==> src/rtl/rotate_finder_pkg.sv <==
// rotate_finder_pkg: shared FSM states, default width and single-bit rotate helper.
package rotate_finder_pkg;
  typedef enum logic [1:0] {IDLE, SEARCH, DONE} state_t;
  localparam int DEFAULT_WIDTH = 16;
  function automatic logic [63:0] rotate_one(input logic [63:0] a, input int w, input logic left);
    logic [63:0] y;
    y = '0;
    for (int i = 0; i < 64; i++)
      if (i < w) y[6'(i)] = left ? a[6'((i + w - 1) % w)] : a[6'((i + 1) % w)];
    return y;
  endfunction
endpackage

==> src/rtl/rotate_finder_step.sv <==
// rotate_step: combinational one-bit rotation of a WIDTH-bit word.
module rotate_step import rotate_finder_pkg::*; #(
  parameter int WIDTH = DEFAULT_WIDTH
) (
  input  logic [WIDTH-1:0] a,
  input  logic             left,
  output logic [WIDTH-1:0] y
);
  assign y = WIDTH'(rotate_one(64'(a), WIDTH, left));
endmodule

==> src/rtl/rotate_finder.sv <==
// rotate_finder: finds the smallest rotation of data_in that equals pattern.
module rotate_finder import rotate_finder_pkg::*; #(
  parameter int WIDTH = DEFAULT_WIDTH
) (
  input  logic                     clk,
  input  logic                     rst,
  input  logic                     start,
  input  logic                     left,
  input  logic [WIDTH-1:0]         data_in,
  input  logic [WIDTH-1:0]         pattern,
  output logic                     busy,
  output logic                     done,
  output logic                     found,
  output logic [$clog2(WIDTH)-1:0] amount,
  output logic [WIDTH-1:0]         aligned
);
  localparam int CW = $clog2(WIDTH);
  state_t state, state_n;
  logic [WIDTH-1:0] work, pat, work_rot;
  logic [CW-1:0] cnt;
  logic dir, hit, last;
  rotate_step #(.WIDTH(WIDTH)) u_step (.a(work), .left(dir), .y(work_rot));
  assign hit = work == pat;
  assign last = cnt == CW'(WIDTH - 1);
  assign busy = state != IDLE;
  assign done = state == DONE;
  always_comb begin
    state_n = state == IDLE ? (start ? SEARCH : IDLE) :
              state == SEARCH ? (hit || last ? DONE : SEARCH) : IDLE;
  end
  always_ff @(posedge clk) begin
    if (rst) begin
      state <= IDLE;
      work <= '0;
      pat <= '0;
      dir <= 1'b0;
      cnt <= '0;
      found <= 1'b0;
      amount <= '0;
      aligned <= '0;
    end else begin
      state <= state_n;
      if (state == IDLE && start) begin
        work <= data_in;
        pat <= pattern;
        dir <= left;
        cnt <= '0;
      end
      if (state == SEARCH) begin
        if (hit || last) begin
          found <= hit;
          amount <= hit ? cnt : '0;
          aligned <= work;
        end else begin
          work <= work_rot;
          cnt <= cnt + 1'b1;
        end
      end
    end
  end
endmodule

==> config.mk <==
export PLATFORM = ihp-sg13g2
export DESIGN_NAME = rotate_finder
export DESIGN_NICKNAME = d
export VERILOG_FILES = /design/src/rtl/rotate_finder_pkg.sv /design/src/rtl/rotate_finder_step.sv /design/src/rtl/rotate_finder.sv
export SDC_FILE = /design/constraint.sdc
export NUM_CORES = 1
export LEC_CHECK = 0
export BUFFER_PORTS_ARGS = -buffer_cell sg13g2_buf_2
export CAP_MARGIN = 20
export CORE_MARGIN = 25
export CORE_UTILIZATION = 30
export DETAILED_ROUTE_END_ITERATION = 12
export GPL_TIMING_DRIVEN = 0
export PLACE_DENSITY = 0.5
export SLEW_MARGIN = 10
export SYNTH_ARGS = -nofsm -noshare
export SYNTH_HDL_FRONTEND = slang
export SYNTH_SLANG_ARGS = --single-unit
==> constraint.sdc <==
create_clock -name clk -period 3.7 [get_ports clk]
set_input_delay 0.555 -clock clk [delete_from_list [all_inputs] [get_ports clk]]
set_output_delay 0.555 -clock clk [all_outputs]
set_load 0.1 [all_outputs]
==> ihp-sg13g2_excerpts/config.mk <==
# Excerpt of ihp-sg13g2/config.mk
# The design's config.mk overrides what is set with ?=.
export DONT_USE_CELLS += \
sg13g2_lgcp_1 \
sg13g2_sighold \
sg13g2_slgcp_1 \
sg13g2_dfrbp_2
export IO_PLACER_V ?= Metal2
export IO_PLACER_H ?= Metal3
export CORE_MARGIN ?= 17.5
export PLACE_DENSITY ?= 0.65
export MIN_ROUTING_LAYER    ?= Metal2
export MAX_ROUTING_LAYER    ?= Metal5
==> ihp-sg13g2_excerpts/tech.lef <==
# Excerpt of ihp-sg13g2/lef/sg13g2_tech.lef
LAYER Metal2
  TYPE ROUTING ;
  DIRECTION VERTICAL ;
  PITCH 0.48 ;
  WIDTH 0.20 ;
END Metal2
LAYER Metal3
  TYPE ROUTING ;
  DIRECTION HORIZONTAL ;
  PITCH 0.42 ;
  WIDTH 0.20 ;
END Metal3
LAYER Metal4
  TYPE ROUTING ;
  DIRECTION VERTICAL ;
  PITCH 0.48 ;
  WIDTH 0.20 ;
END Metal4
LAYER Metal5
  TYPE ROUTING ;
  DIRECTION HORIZONTAL ;
  PITCH 0.42 ;
  WIDTH 0.20 ;
END Metal5
# Excerpt of ihp-sg13g2/lef/sg13g2_stdcell.lef
SITE CoreSite
  CLASS CORE ;
  SIZE 0.48 BY 3.78 ;
END CoreSite
==> ihp-sg13g2_excerpts/setRC.tcl <==
# Excerpt of ihp-sg13g2/setRC.tcl
# Resistance in kohm and capacitance in pF, per um of wire. Final timing uses extracted values instead.
set_layer_rc -layer Metal2 -resistance 2.53519E-03 -capacitance 1.69121E-04
set_layer_rc -layer Metal3 -resistance 1.54329E-03 -capacitance 1.82832E-04
set_layer_rc -layer Metal4 -resistance 6.31424E-04 -capacitance 1.66454E-04
set_layer_rc -layer Metal5 -resistance 6.84051E-04 -capacitance 8.57431E-05
set_wire_rc -signal -resistance 2.07259E-03 -capacitance 1.73072E-04
set_wire_rc -clock -resistance 2.48603E-03 -capacitance 1.44812E-04
==> ihp-sg13g2_excerpts/cells.lib <==
/* Parts of the Liberty data used for synthesis and timing (excerpt, values as in the source). It
   holds, for a selection of cell families, the type with the most total area after synthesis of run
   1. It also covers part of the worst setup path after layout of run 1. Delay tables are given for
   some arcs of that path. The other tables are samples, cut to their first index points. Everything
   else is left out. */
/* ihp-sg13g2/lib/sg13g2_stdcell_typ_1p20V_25C.lib */
library (sg13g2_stdcell_typ_1p20V_25C) {
  delay_model : table_lookup;
  capacitive_load_unit (1,pf);
  leakage_power_unit : "1pW";
  time_unit : "1ns";
  voltage_unit : "1V";
  nom_temperature : 25;
  nom_voltage : 1.2;
  operating_conditions (sg13g2_stdcell_typ_1p20V_25C) {
    process : 1;
    temperature : 25;
    voltage : 1.2;
  }
  power_lut_template (POWER_7x7ds1) {
    variable_1 : input_transition_time;
    variable_2 : total_output_net_capacitance;
  }
  lu_table_template (TIMING_DELAY_7x7ds1) {
    variable_1 : input_net_transition;
    variable_2 : total_output_net_capacitance;
  }
  power_lut_template (passive_POWER_7x1ds1) {
    variable_1 : input_transition_time;
  }
  cell (sg13g2_a21oi_1) {
    area : 9.072;
    cell_leakage_power : 114.477;
    pin (Y) {
      direction : "output";
      function : "!((A1*A2)+B1)";
      timing () {
        related_pin : "A1";
        timing_sense : negative_unate;
        timing_type : combinational;
        cell_fall (TIMING_DELAY_7x7ds1) {
          index_1 ("0.0186, 0.0966, 0.174, 0.3294, 0.6408, 1.263, 2.5074");
          index_2 ("0.001, 0.0234, 0.039, 0.0648, 0.108, 0.18, 0.3");
          values ( \
            "0.0394872, 0.134277, 0.198303, 0.303911, 0.480465, 0.77393, 1.26324", \
            "0.0686326, 0.176287, 0.240891, 0.346468, 0.522885, 0.816986, 1.30587", \
            "0.0868663, 0.213236, 0.281434, 0.38842, 0.564757, 0.85844, 1.34795", \
            "0.112125, 0.271752, 0.351187, 0.467424, 0.647851, 0.941855, 1.43065", \
            "0.147382, 0.359059, 0.459309, 0.598676, 0.801644, 1.10879, 1.59943", \
            "0.194549, 0.483526, 0.615471, 0.796653, 1.04631, 1.40214, 1.92879", \
            "0.256659, 0.649864, 0.832757, 1.07519, 1.40579, 1.85542, 2.48437" \
          );
        }
      }
    }
    pin (A1) {
      direction : "input";
      capacitance : 0.00301392;
      rise_capacitance : 0.00298592;
      fall_capacitance : 0.00304192;
    }
    pin (A2) {
      direction : "input";
      capacitance : 0.00304949;
      rise_capacitance : 0.00309582;
      fall_capacitance : 0.00300316;
    }
    pin (B1) {
      direction : "input";
      capacitance : 0.00287829;
      rise_capacitance : 0.0029488;
      fall_capacitance : 0.00280779;
    }
  }
  cell (sg13g2_dfrbpq_1) {
    area : 48.9888;
    cell_leakage_power : 510.516;
    pin (Q) {
      direction : "output";
      function : "IQ";
    }
    pin (CLK) {
      direction : "input";
      capacitance : 0.00276968;
      rise_capacitance : 0.00296935;
      fall_capacitance : 0.00253673;
      internal_power () {
        rise_power (passive_POWER_7x1ds1) {
          index_1 ("0.0186, 0.0966, 0.174");
          values ( \
            "0.0110468, 0.0106605, 0.0106869" \
          );
        }
      }
    }
    pin (D) {
      direction : "input";
      capacitance : 0.00141962;
      rise_capacitance : 0.00140953;
      fall_capacitance : 0.00142972;
    }
    pin (RESET_B) {
      direction : "input";
      capacitance : 0.00508666;
      rise_capacitance : 0.00509659;
      fall_capacitance : 0.00507838;
    }
    ff (IQ,IQN) {
      clear : "RESET_B'";
      clocked_on : "CLK";
      next_state : "D";
    }
  }
  cell (sg13g2_mux2_1) {
    area : 18.144;
    cell_leakage_power : 246.339;
    pin (X) {
      direction : "output";
      function : "(!S*A0)+(S*A1)";
    }
    pin (A0) {
      direction : "input";
      capacitance : 0.00278055;
      rise_capacitance : 0.00282301;
      fall_capacitance : 0.00273808;
    }
    pin (A1) {
      direction : "input";
      capacitance : 0.00288461;
      rise_capacitance : 0.0029269;
      fall_capacitance : 0.00284232;
    }
    pin (S) {
      direction : "input";
      capacitance : 0.00505031;
      rise_capacitance : 0.00509659;
      fall_capacitance : 0.00500403;
    }
  }
  cell (sg13g2_nand2_1) {
    area : 7.2576;
    cell_leakage_power : 81.2456;
    pin (Y) {
      direction : "output";
      function : "!(A*B)";
    }
    pin (A) {
      direction : "input";
      capacitance : 0.00288593;
      rise_capacitance : 0.00292764;
      fall_capacitance : 0.00284422;
    }
    pin (B) {
      direction : "input";
      capacitance : 0.00297812;
      rise_capacitance : 0.00309603;
      fall_capacitance : 0.0028602;
    }
  }
  cell (sg13g2_nor2b_1) {
    area : 9.072;
    cell_leakage_power : 130.258;
    pin (Y) {
      direction : "output";
      function : "!(A+!B_N)";
      internal_power () {
        related_pin : "B_N";
        rise_power (POWER_7x7ds1) {
          index_1 ("0.0186, 0.0966, 0.174");
          index_2 ("0.001, 0.0234, 0.039");
          values ( \
            "0.00436584, 0.0045332, 0.00452125", \
            "0.00426615, 0.00448037, 0.00457411", \
            "0.00423278, 0.00442954, 0.00443637" \
          );
        }
      }
    }
    pin (A) {
      direction : "input";
      capacitance : 0.00292348;
      rise_capacitance : 0.00299738;
      fall_capacitance : 0.00284958;
    }
    pin (B_N) {
      direction : "input";
      capacitance : 0.00226593;
      rise_capacitance : 0.00229613;
      fall_capacitance : 0.00223574;
    }
  }
  cell (sg13g2_nor4_1) {
    area : 10.8864;
    pin (Y) {
      direction : "output";
      function : "!(A+B+C+D)";
      timing () {
        related_pin : "B";
        timing_sense : negative_unate;
        timing_type : combinational;
        cell_rise (TIMING_DELAY_7x7ds1) {
          index_1 ("0.0186, 0.0966, 0.174, 0.3294, 0.6408, 1.263, 2.5074");
          index_2 ("0.001, 0.0234, 0.039, 0.0648, 0.108, 0.18, 0.3");
          values ( \
            "0.110973, 0.377816, 0.561058, 0.863887, 1.37066, 2.21586, 3.62286", \
            "0.136035, 0.404107, 0.587948, 0.891238, 1.39861, 2.24406, 3.65119", \
            "0.152795, 0.425111, 0.609337, 0.912966, 1.42021, 2.26533, 3.6744", \
            "0.176436, 0.465207, 0.650311, 0.954239, 1.46609, 2.30749, 3.71512", \
            "0.20601, 0.536736, 0.730395, 1.03846, 1.54689, 2.39279, 3.80151", \
            "0.242056, 0.649116, 0.865109, 1.19216, 1.71385, 2.56176, 3.97013", \
            "0.303205, 0.820733, 1.07775, 1.44935, 2.01475, 2.89457, 4.31428" \
          );
        }
      }
    }
    pin (A) {
      direction : "input";
      capacitance : 0.00298675;
      rise_capacitance : 0.0029524;
      fall_capacitance : 0.00302109;
    }
    pin (B) {
      direction : "input";
      capacitance : 0.003003;
      rise_capacitance : 0.00299387;
      fall_capacitance : 0.00301212;
    }
    pin (C) {
      direction : "input";
      capacitance : 0.00297233;
      rise_capacitance : 0.00298617;
      fall_capacitance : 0.00295848;
    }
    pin (D) {
      direction : "input";
      capacitance : 0.00283259;
      rise_capacitance : 0.00292446;
      fall_capacitance : 0.00274073;
    }
  }
}
# Word-level counts from Yosys, hierarchy flattened
# Index checks and enable logic that the tools add are counted.
# W data, S select, Z words.
# totals
input_bits	36
elab_cells	45
reg_bits	60
# classes
eq_ne	4
muxes	27
n_reduce_logical	5
addsub	1
# op_table
cell	n
$mux W16	3
$mux W1	17
$eq A16 B16 Y1	1
$mux W4	4
$mux W2	3
$add A4 B1 Y4 const B	1
$eq A4 B4 Y1 const B	1
$eq A2 B1 Y1 const B	1
$eq A2 B2 Y1 const B	1
$logic_not A2 Y1	1
$reduce_and A2 Y1	1
$reduce_bool A2 Y1	1
$logic_and A1 B1 Y1	1
$logic_or A1 B1 Y1	1

# Logic depth before layout (Yosys ltp)
# Gate-level depths: netlist of run 1.
# depth
depth_word	5
ltp_mapped	7
mapped_depth_nobuf	5

# Modules after synthesis
# Synthesis of run 1 repeated with hierarchy kept, for this count alone.
# hier_totals
cells_unflattened	360
hier_area_um2	6166.6
# by_module_without_submodules
module	cells_per_inst	seq_area_each_um2	instances	area_each_um2
rotate_finder	342	2939.3	1	5774.7
rotate_step	18	0.0	1	391.9

# Worst setup path after synthesis of run 1
# No wires, ideal clock.
# synth_path
path_type	reg-to-output
startpoint	register state[1]
endpoint	output port done
n_path_buf	0
arrival_ps	835
path_slack_ps	2310
path_stages_with_launch	2
t_required_ps	3145
path_cell_list	dfrbpq_1 > nor2b_1
# synth_between
elab_chain_len	1
# synth_lines
item	line	source
start: declaration	rotate_finder.sv:18	state_t state, state_n;
start signal: assignment	rotate_finder.sv:42	state <= state_n;
$eq A2 B2 Y1	rotate_finder.sv:26	assign done = state == DONE;
end: declaration	rotate_finder.sv:12	output logic done,
# No other way between the ends.

# Worst setup path in the final report of run 1
# layout_path
startpoint	register work[3]
endpoint	register work[13]
# layout_between
elab_chain_len	4
# layout_lines
item	line	source
start: declaration	rotate_finder.sv:19	logic [WIDTH-1:0] work, pat, work_rot;
start signal: assignment	rotate_finder.sv:44	work <= data_in;
start signal: assignment	rotate_finder.sv:55	work <= work_rot;
$eq A16 B16 Y1	rotate_finder.sv:23	assign hit = work == pat;
$logic_or A1 B1 Y1	rotate_finder.sv:50	if (hit || last) begin
$mux W16	rotate_finder.sv:50	
$mux W16	rotate_finder.sv:49	if (state == SEARCH) begin
# No other way between the ends.
# A chain may end at the register's enable or synchronous reset.

# Cells and area after synthesis of run 1, for the excerpt's cell types
# synth_cell_usage
cell	n	total_area_um2
dfrbpq_1	60	2939.3
nor2b_1	43	390.1
a21oi_1	41	372.0
nand2_1	44	319.3
mux2_1	17	308.4
nor4_1	6	65.3
other types (22)	159	1579.9
all cells	370	5974.4

# Worst setup path after layout of run 1, arc by arc
# Extracted parasitics: loads include the wires, and delays are computed at the effective capacitance, not at the whole load.
# layout_path_start
path_type	reg-to-reg
launch_clock_arrival_ns	0.2910
# layout_path_arcs
cell	pins	edges	wire_delay_in_ns	in_slew_ns	fanout	output_load_pF	cell_delay_ns
dfrbpq_1	CLK->Q	rise->fall	0.0000	0.0272	5	0.0339	0.2359
xor2_1	B->X	fall->fall	0.0012	0.1093	1	0.0059	0.1293
nor4_1	B->Y	fall->rise	0.0000	0.0736	2	0.0104	0.2413
nand4_1	B->Y	rise->fall	0.0002	0.2270	3	0.0220	0.3177
buf_2	A->X	fall->fall	0.0004	0.2922	3	0.0173	0.1710
buf_1	A->X	fall->fall	0.0002	0.0474	8	0.0402	0.1578
buf_4	A->X	fall->fall	0.0003	0.1292	3	0.0236	0.1263
buf_1	A->X	fall->fall	0.0003	0.0354	8	0.0409	0.1536
a22oi_1	B1->Y	fall->rise	0.0014	0.1314	1	0.0050	0.1226
a21oi_1	A1->Y	rise->fall	0.0000	0.0957	1	0.0056	0.0902
# layout_path_end
arrival_ns	2.0410
t_required_ns	3.8604
path_slack_ns	1.8194

==> results of run 1 <==
-- per-stage QoR --
| step | instances | utilization [%] |
|---|---|---|
| finish | 533 | 41.2 |
| global placement | 486 | 36.2 |
| CTS | 533 | 41.2 |
| detailed placement | 512 | 37.1 |
| global route | 533 | 41.2 |
| floorplan | 429 | - |
-- worst paths after layout --
| check | to | cells after the start | slack (ns) |
|---|---|---|---|
| setup reg to reg | work[13] | 9 | 1.82 |
| setup / recovery | work[13] | 9 | 1.82 |
| hold reg to reg | amount[0] | 2 | 0.29 |
| hold / removal | amount[0] | 2 | 0.29 |
-- power by group through the flow --
stage          Clock (uW)  Combinational, uW  Sequential, uW
6_report              894                151             934
5_1_grt               942                170             938
4_1_cts               912                151             935
3_5_place_dp            0                151             942
3_3_place_gp            0                142             942
2_1_floorplan           0                100             936
-- metal layers --
layer   global-route usage (%)  up-vias  wire length (um)
Metal5                       0        -                 0
Metal4                       0        0               512
Metal3                    9.28       58              6630
Metal2                    12.6     1268              6810
Metal1                       -     1585                 -
-- layout make-up --
class	instances	area, um^2
Sequential cell	60	2940
Timing Repair Buffer	83	706
Inverter	7	38.1
Clock buffer	17	749
Buffer	31	272
Fill cell	1248	11300
Tie cell	60	435
Clock inverter	4	21.8
Multi-Input combinational cell	271	2720
-- Yosys cell counts --
cell type	count	area share (%)
dfrbpq_1	60	49
nand2_1	44	5.3
nor2b_1	43	6.5
a21oi_1	41	6.2
buf_1	24	2.9
o21ai_1	24	3.6
mux2_1	17	5.2
and2_1	16	2.4
xor2_1	16	3.9
nor3_1	15	2.3
a22oi_1	12	2.2
nor2_1	9	1.1
a221oi_1	7	1.7
inv_1	7	0.64
nand4_1	7	1.3
nor4_1	6	1.1
buf_2	4	0.61
nand2b_1	4	0.61
nand3_1	3	0.46
and4_1	2	0.49
buf_8	2	0.79
a21o_1	1	0.21
a21oi_2	1	0.24
and3_1	1	0.21
buf_4	1	0.24
nand3b_1	1	0.21
or3_1	1	0.21
tiehi	1	0.12
-- worst min-delay path: cells and delay by family, from the launching register on --
kind,cells,cell delay (ns)
and+or+nand+nor,1,0.04
DFF,1,0.17
AOI/OAI and AO/OA,1,0.05
-- cells by family (layout without fill, tap and decap cells) --
family / Yosys count / after routing
other: 1 / 60
muxes: 17 / 17
AOI/OAI and AO/OA: 86 / 86
buffers and inverters: 38 / 142
and+or+nand+nor: 152 / 152
DFF: 60 / 60
xor gates and xnor gates: 16 / 16
-- flip-flops by register name, summed over array words and instances (netlist names) --
name / flops
dir: 1
work: 16
state: 2
amount: 4
cnt: 4
pat: 16
aligned: 16
found: 1
-- cell usage in the layout (no fill, tap or decap) --
| cell type | count |
|---|---|
| buf_2 | 61 |
| dfrbpq_1 | 60 |
| tiehi | 60 |
| buf_1 | 50 |
| nand2_1 | 44 |
| nor2b_1 | 43 |
| a21oi_1 | 41 |
| o21ai_1 | 24 |
| mux2_1 | 17 |
| and2_1 | 16 |
| xor2_1 | 16 |
| buf_16 | 16 |
| nor3_1 | 15 |
| a22oi_1 | 12 |
| inv_1 | 11 |
| nor2_1 | 9 |
| nand4_1 | 7 |
| a221oi_1 | 7 |
| nor4_1 | 6 |
| nand2b_1 | 4 |
| nand3_1 | 3 |
| buf_8 | 3 |
| and4_1 | 2 |
| and3_1 | 1 |
| or3_1 | 1 |
| buf_4 | 1 |
| nand3b_1 | 1 |
| a21o_1 | 1 |
| a21oi_2 | 1 |
==> results.ini, run 1 <==
[run_status]
status=complete, but fails checks
violations=max-fanout violations

[grt]
grt_first_pass_wirelength_mm=21.5
grt_max_degree=17
grt-ovfl-total=0
grt_pass1_vias=3203
grtUsageTotal_pct=5.39
antenna_found_initial=0

[floorplan]
die_h_um=191
row_count=36
die_w_um=191
fp.coreArea_um2=19100
num_tap_cells=0
fp.dieArea_um2=36500
pin_count=59
start_util_pct=31.2

[detailed_routing]
drc_errors=0
first_pass_iters=4
drt-initial-drc-count=172
routed_wl_mm=14.0
wl_per_cell_um=26.2
postRouteAntennaNets=0
vias_per_cell=5.46
vias=2911

[power]
p_sw_share_pct=17.9
p_clk_share_pct=45.2
pwr_density_cell_nw_per_um2=251
total_power_uw=1980
p_leak_uw=0.735
ir_drop_mv=1.57
comb_power_share_pct=7.6
seq_power_share_pct=47.2
p_sw_uw=354
internal-power_uw=1630

[final_layout]
antenna_cells=0
drive_gt1_share_pct=15.4
area_growth_pct=31.9
fin_nets=567
final_area_um2=7880

[setup_path]
crit_arrival_ns=2.04
startpoint=work[3]
worstSetupStartpointType=register
path_delay_family=buffers and inverters
path_max_fanout=8
critPathCaptureType=register
cp_slowest_stage_delay_ns=0.32
path_buf_inv=4
timing.rr.start=work[3]
cp.required_ns=3.86
crit_chain=xor2_1 -> nor4_1 -> nand4_1 -> buf_2 -> buf_1 -> buf_4 -> buf_1 -> a22oi_1 -> a21oi_1
criticalPathCategory=reg -> reg
critPathSlowestCell=nand4_1
crit_top_cell=buf_1

[worst_hold_path]
hp-start=amount[0]
holdCritPathClass=reg -> reg

[place]
placed_cell_area_um2=7110
io_buffers=57
place_ws_ns=1.79
gp_congestion=0.497
hpwlAfterDp_mm=11.3

[synth]
ys_ff_latch=60
avgSynthCellArea_um2=16.1
synthSimpleGateAreaFrac_pct=22.2
yosysSeqAreaShare_pct=49.2
synth.area.mux_share_pct=5.16
yosys_warnings=1
syn_area_um2=5970
synth_comb_area_leader=simple AND/OR/NAND/NOR gates
yosysUniqueCellTypes=28
synth-xor-area-share_pct=3.89
syn_inst=370
synth_compound_area_share_pct=14.2

[sta]
min_period_over_period_pct=50.8
whs_ns=0.291
setup-violations-final=0
hold_viol_final=0
max_freq_mhz=532
finalCriticalPeriod_ns=1.88
tns_ns=0
worst_slew_pin_slew_ns=0.325
max-slew-margin-rel_pct=87.0
final.setup.worst_slack_ns=1.82
finalClockSkew_ns=0.00632
grt_setup_unrepaired=no
drv_fanout=1
slew_viol_final=0

[clocking]
cts.clk_slew.worst_paths_ns=0.03
cts_root_buf=buf_8
cts.sinks=60
clk_latency_ns=0.29
ctsResizeCount=0
postCtsSetupBuffers=0
cts-buffers-inserted=17
cts_tree=built
cts_buffer_depth=2
holdBufCountCts=0
cts_htree_levels=4

[job]
drv_cap=0

(Power assumes the default switching activity.)
==> run 2: changes to the inputs <==
Settings changed: ABC_AREA from default to 1.
Clock period 3.7 ns to 1.9 ns, I/O delays scaled along.
==> results.ini, run 2 <==
[grt]
grtUsageTotal_pct=5.47  ; was 5.39%
grt_first_pass_wirelength_mm=21.9  ; was 21.5 mm
grt_max_degree=17  ; unchanged
grt_pass1_vias=3173  ; was 3,203
antenna_found_initial=0  ; unchanged
grt-ovfl-total=0  ; unchanged

[setup_path]
criticalPathCategory=reg -> reg  ; unchanged
worstSetupStartpointType=register  ; unchanged
critical_path_depth=13  ; was 9
r2r_slack_ns=0.20  ; was 1.82 ns
cp.required_ns=2.06  ; was 3.86 ns
crit_chain=xor2_1 -> inv_1 -> nand2_1 -> nor2_1 -> nand2_1 -> nor2_1 -> nor3_1 -> buf_2 -> buf_1 -> buf_2 -> buf_1 -> nand3_1 -> a21oi_1  ; was xor2_1 -> nor4_1 -> nand4_1 -> buf_2 -> buf_1 -> buf_4 -> buf_1 -> a22oi_1 -> a21oi_1
path_buf_inv=5  ; was 4
cp_slowest_stage_delay_ns=0.26  ; was 0.32 ns
path_delay_family=buffers and inverters  ; unchanged
r2r_cells=13  ; was 9
path_max_fanout=8  ; unchanged
critPathSlowestCell=dfrbpq_1  ; was nand4_1
startpoint=work[13]  ; was work[3]
r2r-end=cnt[1]  ; was work[13]
timing.rr.start=work[13]  ; was work[3]
crit_end=cnt[1]  ; was work[13]
crit_arrival_ns=1.86  ; was 2.04 ns
critPathCaptureType=register  ; unchanged

[power]
ir_drop_mv=3.06  ; was 1.57 mV
pwr_density_cell_nw_per_um2=490  ; was 251 nW/um^2
total_power_uw=3910  ; was 1980 uW
p_leak_uw=0.771  ; was 0.735 uW

[sta]
tns_ns=0  ; unchanged
grt_setup_unrepaired=no  ; unchanged
slew_viol_final=0  ; unchanged
whs_ns=0.136  ; was 0.291 ns
finalClockSkew_ns=0.00488  ; was 0.00632 ns
final.setup.worst_slack_ns=0.200  ; was 1.82 ns
drv_fanout=1  ; unchanged
worst_slew_pin_slew_ns=0.264  ; was 0.325 ns
min_period_over_period_pct=89.5  ; was 50.8%
hold_viol_final=0  ; unchanged
finalCriticalPeriod_ns=1.70  ; was 1.88 ns
setup-violations-final=0  ; unchanged
max-slew-margin-rel_pct=89.5  ; was 87.0%
max_freq_mhz=588  ; was 532 MHz

[detailed_routing]
vias=3039  ; was 2,911
wl_per_cell_um=24.6  ; was 26.2 um
postRouteAntennaNets=0  ; unchanged
first_pass_iters=4  ; unchanged
drt-initial-drc-count=140  ; was 172
routed_wl_mm=14.4  ; was 14.0 mm
vias_per_cell=5.21  ; was 5.46
drc_errors=0  ; unchanged

[clocking]
cts.sinks=60  ; unchanged
cts_buffer_depth=2  ; unchanged
cts-buffers-inserted=17  ; unchanged
cts_htree_levels=4  ; unchanged
holdBufCountCts=0  ; unchanged
postCtsSetupBuffers=0  ; unchanged
ctsResizeCount=0  ; unchanged
cts.clk_slew.worst_paths_ns=0.03  ; about the same
cts_root_buf=buf_8  ; unchanged
cts_tree=built  ; unchanged
clk_latency_ns=0.29  ; about the same

[final_layout]
final_common_cell=nand2_1  ; was buf_2
final_area_um2=7980  ; was 7880 um^2
reg.largest.list=aligned (16), pat (16), work (16)  ; unchanged
fillCellCount=1305  ; was 1,248
fin_nets=617  ; was 567
drive_gt1_share_pct=19.4  ; was 15.4%
final_cell_mix=nand2_1 (62), buf_2 (61), dfrbpq_1 (60), tiehi (60), inv_1 (48)  ; was buf_2 (61), dfrbpq_1 (60), tiehi (60), buf_1 (50), nand2_1 (44)
antenna_cells=0  ; unchanged
area_growth_pct=31.2  ; was 31.9%

[run_status]
status=complete, but fails checks  ; unchanged
violations=max-fanout violations  ; unchanged

[floorplan]
start_util_pct=30.7  ; was 31.2%
die_w_um=192  ; was 191 um
die_h_um=192  ; was 191 um
fp.dieArea_um2=37000  ; was 36,500 um^2
row_count=37  ; was 36
pin_count=59  ; unchanged
num_tap_cells=0  ; unchanged
fp.coreArea_um2=19800  ; was 19,100 um^2

[synth]
yosys-top-cells-count=nand2_1 (62), dfrbpq_1 (60), o21ai_1 (46), inv_1 (44), nor2_1 (43)  ; was dfrbpq_1 (60), nand2_1 (44), nor2b_1 (43), a21oi_1 (41)
yosys_warnings=1  ; unchanged
yosysSeqAreaShare_pct=48.3  ; was 49.2%
synthTopCellsByArea=dfrbpq_1 (48%), nand2_1 (7.4%), o21ai_1 (6.9%)  ; was dfrbpq_1 (49%), nor2b_1 (6.5%), a21oi_1 (6.2%)
yosysUniqueCellTypes=23  ; was 28
ys.flop_type=dfrbpq_1  ; unchanged
synth.largest_area_cell=dfrbpq_1  ; unchanged
avgSynthCellArea_um2=14.4  ; was 16.1 um^2
synthMostInstantiatedCell=nand2_1  ; was dfrbpq_1
synth_top_area_share_pct=48.3  ; was 49.2%
syn_area_um2=6080  ; was 5970 um^2
ys_ff_latch=60  ; unchanged
syn_inst=421  ; was 370

[worst_hold_path]
holdCritPathClass=in -> reg  ; was reg -> reg
hold_depth=2  ; unchanged

[place]
gp_congestion=0.502  ; was 0.497
place_ws_ns=0.234  ; was 1.79 ns
placed_cell_area_um2=7210  ; was 7110 um^2
io_buffers=58  ; was 57
hpwlAfterDp_mm=11.8  ; was 11.3 mm

[job]
drv_cap=0  ; unchanged

==> run 2: metal layers <==
layer / GRT usage [%] / vias up / wire length [um]
Metal5: 0 / - / 0
Metal4: 0.219 / 0 / 557
Metal3: 8.95 / 60 / 6470
Metal2: 13.2 / 1319 / 7330
Metal1: - / 1660 / -
==> run 2: per-stage QoR <==
step | utilization, % | instances
after floorplan | - | 480
after global placement | 35.5 | 538
after detailed placement | 36.4 | 562
after CTS | 40.3 | 583
after global routing | 40.3 | 583
final | 40.3 | 583
==> run 2: area by class of cell <==
type | count | area, um^2 | area share, %
Multi-Input combinational cell | 290 | 2650 | 33.2
Clock buffer | 17 | 749 | 9.39
Sequential cell | 60 | 2940 | 36.8
Inverter | 45 | 250 | 3.14
Timing Repair Buffer | 82 | 700 | 8.78
Clock inverter | 4 | 21.8 | 0.273
Buffer | 25 | 236 | 2.96
Tie cell | 60 | 435 | 5.46
==> run 2: how the worst min path moves through the flow <==
stage                          to     from
after floorplan            pat[1]   pat[1]
after global placement    pat[14]  pat[14]
after detailed placement  pat[14]  pat[14]
after CTS                  cnt[3]      rst
after global routing       cnt[3]      rst
final                      cnt[3]      rst
==> run 2: power by group <==
part | switching [uW] | total [uW] | internal, uW
Combinational | 200 | 329 | 129
Clock | 483 | 1750 | 1260
Sequential | 49.3 | 1840 | 1790
==> run 2: logic make-up after synthesis <==
group / Yosys count / share of synthesized area, %
and+or+nand+nor: 189 / 26.4
AOI/OAI and AO/OA: 79 / 11.9
buffers and inverters: 70 / 8.00
DFF: 60 / 48.3
xor gates and xnor gates: 21 / 5.01
muxes: 1 / 0.298
other: 1 / 0.119
==> run 2: worst reg2reg max path, stage delays in order (launching register included) <==
cell and delay (ns):
dfrbpq_1 0.26, xor2_1 0.16, inv_1 0.05, nand2_1 0.03
nor2_1 0.03, nand2_1 0.03, nor2_1 0.04, nor3_1 0.12
buf_2 0.13, buf_1 0.17, buf_2 0.14, buf_1 0.19
nand3_1 0.12, a21oi_1 0.09
